### src/rtl/button_press_classifier.sv
// button_press_classifier
// Turns the debounced, Clk-synchronous button level into single-cycle gesture
// pulses: Press, Release, ShortPress, LongPress and DoubleClick. Held mirrors
// the registered level.
// Optional feature: define PRESS_AUTOREPEAT_EN to add the Repeat output, which
// pulses every REPEAT_COUNT cycles while the button stays in a long press.
// The input already comes from the debouncer in the Clk domain, so there is no
// synchroniser here.

module button_press_classifier #(
  parameter int CNT_W        = 26,
  parameter int LONG_COUNT   = 25000000,
  parameter int GAP_COUNT    = 12500000,
  parameter int REPEAT_COUNT = 5000000
) (
  input  logic Clk,
  input  logic nReset,
  input  logic Level,
  output logic Press,
  output logic Release,
  output logic ShortPress,
  output logic LongPress,
  output logic DoubleClick,
  output logic Held
`ifdef PRESS_AUTOREPEAT_EN
  ,
  output logic Repeat
`endif
);

  typedef enum logic [2:0] {
    IDLE  = 3'd0,
    HELD  = 3'd1,
    GAP   = 3'd2,
    HELD2 = 3'd3,
    LONG  = 3'd4
  } state_t;

  localparam logic [CNT_W-1:0] LONG_LIM = CNT_W'(LONG_COUNT - 1);
  localparam logic [CNT_W-1:0] GAP_LIM  = CNT_W'(GAP_COUNT - 1);
  localparam logic [CNT_W-1:0] CNT_MAX  = {CNT_W{1'b1}};

  state_t           state;
  logic [CNT_W-1:0] cnt;
  logic [CNT_W-1:0] cnt_next;
  logic             level_q;
  logic             rise;
  logic             fall;

  assign rise     = Level & ~level_q;
  assign fall     = ~Level & level_q;
  assign cnt_next = (cnt == CNT_MAX) ? cnt : cnt + 1'b1;
  assign Held     = level_q;

`ifdef PRESS_AUTOREPEAT_EN
  localparam logic [CNT_W-1:0] REP_LIM = CNT_W'(REPEAT_COUNT - 1);
  logic [CNT_W-1:0] rep_cnt;
`endif

  // Gesture FSM: edge register, dwell counter and registered event pulses.
  always_ff @(posedge Clk or negedge nReset) begin
    if (!nReset) begin
      state       <= IDLE;
      cnt         <= '0;
      level_q     <= 1'b0;
      Press       <= 1'b0;
      Release     <= 1'b0;
      ShortPress  <= 1'b0;
      LongPress   <= 1'b0;
      DoubleClick <= 1'b0;
`ifdef PRESS_AUTOREPEAT_EN
      rep_cnt     <= '0;
      Repeat      <= 1'b0;
`endif
    end else begin
      level_q     <= Level;
      Press       <= 1'b0;
      Release     <= 1'b0;
      ShortPress  <= 1'b0;
      LongPress   <= 1'b0;
      DoubleClick <= 1'b0;
`ifdef PRESS_AUTOREPEAT_EN
      Repeat      <= 1'b0;
`endif
      case (state)
        IDLE: begin
          if (rise) begin
            Press <= 1'b1;
            state <= HELD;
            cnt   <= '0;
          end else begin
            cnt <= cnt_next;
          end
        end
        HELD: begin
          if (fall) begin
            Release <= 1'b1;
            state   <= GAP;
            cnt     <= '0;
          end else if (cnt == LONG_LIM) begin
            LongPress <= 1'b1;
            state     <= LONG;
            cnt       <= '0;
`ifdef PRESS_AUTOREPEAT_EN
            rep_cnt   <= '0;
`endif
          end else begin
            cnt <= cnt_next;
          end
        end
        GAP: begin
          if (rise) begin
            Press       <= 1'b1;
            DoubleClick <= 1'b1;
            state       <= HELD2;
            cnt         <= '0;
          end else if (cnt == GAP_LIM) begin
            ShortPress <= 1'b1;
            state      <= IDLE;
            cnt        <= '0;
          end else begin
            cnt <= cnt_next;
          end
        end
        HELD2: begin
          if (fall) begin
            Release <= 1'b1;
            state   <= IDLE;
            cnt     <= '0;
          end else begin
            cnt <= cnt_next;
          end
        end
        LONG: begin
          if (fall) begin
            Release <= 1'b1;
            state   <= IDLE;
            cnt     <= '0;
          end else begin
            cnt <= cnt_next;
`ifdef PRESS_AUTOREPEAT_EN
            if (rep_cnt == REP_LIM) begin
              Repeat  <= 1'b1;
              rep_cnt <= '0;
            end else begin
              rep_cnt <= rep_cnt + 1'b1;
            end
`endif
          end
        end
        default: begin
          state <= IDLE;
          cnt   <= '0;
        end
      endcase
    end
  end

endmodule

### config.mk
export PLATFORM = asap7
export DESIGN_NAME = button_press_classifier
export DESIGN_NICKNAME = d
export VERILOG_FILES = /design/src/rtl/button_press_classifier.sv
export SDC_FILE = /design/constraint.sdc
export NUM_CORES = 1
export LEC_CHECK = 0
export BUFFER_PORTS_ARGS = -buffer_cell BUFx2_ASAP7_75t_R
export CAP_MARGIN = 5
export CORE_MARGIN = 1.2
export CORE_UTILIZATION = 61
export CORNER = TC
export CTS_CLUSTER_DIAMETER = 20
export DETAILED_ROUTE_END_ITERATION = 12
export GPL_TIMING_DRIVEN = 0
export PLACE_DENSITY = 0.84
export SKIP_LAST_GASP = 1
export SLEW_MARGIN = 20
export SYNTH_ARGS = -nofsm -noshare
export SYNTH_HDL_FRONTEND = slang
export SYNTH_SLANG_ARGS = --single-unit
export TNS_END_PERCENT = 5
### constraint.sdc
# times in ps, capacitances in fF
create_clock -name Clk -period 430 [get_ports Clk]
set_clock_uncertainty 15 [all_clocks]
set_input_delay 86 -clock Clk [delete_from_list [all_inputs] [get_ports Clk]]
set_output_delay 86 -clock Clk [all_outputs]
set_load 2 [all_outputs]
======== Word level (Yosys, flattened, before mapping) ========
Cells that the tools add are included.
storage, ports and cells
  register bits ........................... 35
  bits in latches ......................... 0
  bits in writable memories ............... 0
  ROM bits ................................ 0
  input bits .............................. 3
  output and inout bits ................... 6
  memories kept ........................... 0
cells by class
  $add $sub $neg .......................... 1
  multipliers ............................. 0
  divide/modulo/power cells ............... 0
  magnitude comparators ................... 0
  equal/unequal tests ..................... 11
  shift operators ......................... 0
  muxes and demuxes ....................... 26
  bitwise gates (word level) .............. 4
  reductions and logical operators ........ 5
operators by type and width
  kind                                              count
  2-to-1 mux 26 bit                                 7
  case mux 26 bit (4 select lines)                  1
  adder 26 x 1 -> 26 bit (second input constant)    1
  == test 26 x 24 -> 1 bit (second input constant)  1
  == test 26 x 25 -> 1 bit (second input constant)  1
  == test 26 bit (second input constant)            1
  2-to-1 mux 3 bit                                  6
  case mux 3 bit (4 select lines)                   1
  2-to-1 mux 1 bit                                  11
  == test 3 x 2 -> 1 bit (second input constant)    2
  != test 3 bit (second input constant)             2
  AND reduction 4 bit                               1
  OR reduction 2 bit                                2
  == test 3 x 1 -> 1 bit (second input constant)    1
  == test 3 bit (second input constant)             1
  zero test 3 bit                                   1
  OR reduction 3 bit                                1
  AND 1 bit                                         2
  != test 2 x 1 -> 1 bit (second input constant)    1
  != test 2 bit (second input constant)             1
  inverter 1 bit                                    2

======== Logic depth before layout (Yosys ltp) ========
  depth in word-level cells ............... 5
  depth in mapped cells ................... 9
  depth with buffers taken out ............ 6

======== Least setup slack after synthesis ========
Ideal clock, no wire load.
  path kind ............................... register to register
  start ................................... reg cnt[0]
  end ..................................... reg cnt[23]
  library setup time ...................... 18.5 ps
  arrival time ............................ 350.1 ps
  data required time ...................... 396.5 ps
  setup slack ............................. 46.4 ps
  cell stages (with the launch flop) ...... 10
  buffers on the path ..................... 3
  period minus slack after synthesis ...... 383.6 ps
  cells stage by stage .................... DFFASRHQNx1 > OR5x1 > BUFx6f > OR3x1 > BUFx6f > OR3x1 > BUFx6f > OR4x2 > XOR2x2 > AND2x4
between the ends
  cells in the longest elaborated chain, start to end .. 5
  elaborated cells on any way between the ends .. 12
ends and longest elaborated chain
  element                                                          RTL line  text
  start, declared                                                  44        logic [CNT_W-1:0] cnt;
  start signal, assigned                                           92        cnt <= cnt_next;
  start signal, assigned                                           108       cnt <= cnt_next;
  start signal, assigned                                           122       cnt <= cnt_next;
  adder 26 x 1 -> 26 bit / == test 26 bit (equally long branches)  52        assign cnt_next = (cnt == CNT_MAX) ? cnt : cnt + 1'b1;
  2-to-1 mux 26 bit                                                52
  2-to-1 mux 26 bit (on tied branches)                             100, 117
  2-to-1 mux 26 bit (on tied branches)                             96, 112
  case mux 26 bit (4 select lines) *                               85        case (state)
Mark *: on every way between the ends. The rest lies on a longest branch, timed or not.
A chain may end at the register's enable or synchronous reset.

======== Worst setup path in the final report ========
Ends and elaborated chain as after synthesis.

==> key figures <==
Power
  – Static Leak: 22.73 nW
  – Power Dens Cells: 6093 nW/µm²
  – Peak VDD IR: 0.002004 V
  – Pwr Total: 0.1930 mW

Placement
  – Placer Congestion: 0.5072
  – Cells after DPL: 270
  – Port Buf Inserts: 8
  – Estimated wirelength of the detail-placed design: 342.9 µm

Synth
  – Synth Area per Inst: 0.1534 µm²
  – Cell Area, Synth: 27.62 µm²
  – Cells after Synth: 180
  – Post-synthesis cell type count: 30
  – Yosys top cell area share: 48.05%
  – Seq cells post-synth: 35
  – Seq/Total Area, Yosys: 48.05%
  – Ys async rst share: 100.0%
  – Top-count cell post-synth: DFFASRHQNx1
  – Dominant cells by area after synthesis: DFFASRHQNx1 48%, XOR2x2 5.2%, AND2x2 4.1%
  – Synth warn: 1
  – Commonest cells in the netlist: 35 x DFFASRHQNx1, 15 x INVx1, 13 x AND2x2, 13 x OR3x1, 10 x OR4x1
  – Synth Flop Type: DFFASRHQNx1
  – Yosys top cell by area: DFFASRHQNx1

Floorplanning
  – Num ports: 9
  – Die extent in y: 9.128 µm
  – Die Area: 83.32 µm²
  – Core ar.: 43.04 µm²
  – Initial Util: 64.16%
  – Die width: 9.128 µm
  – Row count: 24

Clock tree
  – Sink Count: 35
  – CTS Buffer Depth: 2
  – CTS Hold Bufs: 0
  – TritonCTS clock tree: built
  – H-Tree Depth: 2
  – Root Driver: BUFx2
  – Post_cts resized: 0
  – Number of buffers created by CTS: 5
  – Clk Latency, worst-skew pair: 53 ps
  – Postcts setup bufs: 0
  – Clk slew on worst S/H paths: 35 ps

Finish
  – Net count, final: 232
  – Non-Filler Instances: 278
  – Layout fillers: 227
  – Final core occ: 73.61%
  – Synth-to-Final Area Change: 14.73%
  – Ant. Diodes: 0
  – Share of cells above drive strength 1: 30.00%

Global routing
  – Largest net degree at the start of global routing: 36
  – Number of global-route vias before repair: 1639
  – Aggregate global routing overflow: 0
  – Gr busiest metal: M2
  – Tot GR Track Use: 6.728%
  – M2 GRT Util: 15.36%
  – M3 usage: 13.71%
  – Grt M4 use: 1.998%
  – First-pass GRT wire length: 748 µm

Drt
  – Iter 0 DRT Violations: 15
  – Routed len/inst: 1.615 µm
  – Routed Antenna Nets: 0
  – DRC viols: 0
  – Via count: 1822
  – Drt first pass iters: 2
  – Routed wire length: 449 µm
  – Vias per inst: 6.554

STA
  – Worst-margin pin slew: 152.4 ps
  – Max frequency: 2.477 GHz
  – Final hold vios: 0
  – Setup violators final: 0
  – TNS Setup: 0 ps
  – RSZ-0062 raised after global routing: false
  – Fin crit share: 93.90%
  – Slew Viols, Final: 0
  – Final min period: 403.8 ps
  – Worst hold slack: 22.65 ps
  – Worst slew margin: 52.38%

Worst hold path
  – Hold Crit Start: Level
  – Worst min path class: primary input to flop

Run
  – MaxCap Viol Count: 0

Critical path
  – Crit path max fanout: 9
  – Element type at the critical path end: flop
  – Critical path type: flop to flop
  – Worst setup path start: cnt[0]$_DFF_PN0_
  – Worst setup SP type: flop
  – CP max stage cell: DFFASRHQNx1
  – Slowest cell delay on critical path: 81 ps
  – Reg2reg start: cnt[0]$_DFF_PN0_
  – Critical Path RT: 451 ps
  – Arrival time worst endpoint: 425 ps
  – Crit-path cells: OR5x1, BUFx6f, OR3x1, BUFx6f, OR3x1, BUFx6f, OR4x2, XOR2x2, AND2x4
  – Most frequent CP cell: BUFx6f

Status
  – Outcome: finished, final reports clean
## state kept, by name, summed over array words and instances (netlist names)
register / cells
cnt: 26
Release: 1
LongPress: 1
Press: 1
Held: 1
DoubleClick: 1
state: 3
ShortPress: 1
## layout make-up
| type | count | area [µm²] | area share (%) |
|---|---|---|---|
| Tap cell | 48 | 1.400 | 4.418 |
| Tie cell | 35 | 1.531 | 4.832 |
| Sequential cell | 35 | 13.27 | 41.88 |
| Buffer | 9 | 0.9040 | 2.853 |
| Clock inverter | 3 | 0.2333 | 0.7363 |
| Inverter | 15 | 0.6561 | 2.071 |
| Clock buffer | 5 | 0.3645 | 1.150 |
| Timing Repair Buffer | 8 | 0.5832 | 1.841 |
| Multi-Input combinational cell | 120 | 12.74 | 40.22 |
## final timing paths
kind / end / slack (ps) / depth (start not counted)
setup / recovery: cnt[23]$_DFF_PN0_ / 26 / 9
hold / removal: Held$_DFF_PN0_ / 23 / 1
setup reg to reg: cnt[23]$_DFF_PN0_ / 26 / 9
hold reg to reg: cnt[19]$_DFF_PN0_ / 61 / 2
max in group asynchronous: cnt[8]$_DFF_PN0_ / 324 / 1
min in group asynchronous: cnt[25]$_DFF_PN0_ / 38 / 1
## logic make-up (layout without fill, tap and decap cells)
kind of cell	Yosys count	in the layout	synth area share, %
flops	35	35	48.05
simple gates	80	80	28.09
compound gates	29	29	11.67
buf+inv	24	40	5.649
xor+xnor	11	11	6.389
other cells	1	35	0.1584
## per-stage QoR
stage	area, µm²	setup WS, ps
CTS	31.68	27.67
global placement	31.08	38.22
detailed placement	31.08	37.60
finish	31.68	26.21
global route	31.68	17.34
floorplan	29.10	46.37
## critical path, delay by kind of cell (launching register included)
family	cells	cell delay (ps)
DFF	1	81
buffers and inverters	3	68
and+or+nand+nor	5	184
xor gates and xnor gates	1	36
## metal layers
layer	wire, µm	vias up
M3	233	106
M5	6	0
M6	0	0
M2	163	1013
M7	0	-
M4	45	8
M1	-	695
## layout by cell type (no fill, tap or decap), types with 9 or more instances in the layout
cell         instances
OR4x1               10
OR3x1               13
TIEHIx1             35
XOR2x2               9
INVx1               15
DFFASRHQNx1         35
AND2x2              13
OAI21x1              9
BUFx2               17
## power breakdown
part | switching [mW] | leakage (nW) | internal (mW)
clock | 0.0330 | 0.597 | 0.0149
combinational | 0.0374 | 17.0 | 0.0280
sequential | 0.0103 | 5.09 | 0.0695
total | 0.0807 | 22.7 | 0.112
Power figures use the tool's default switching activity.
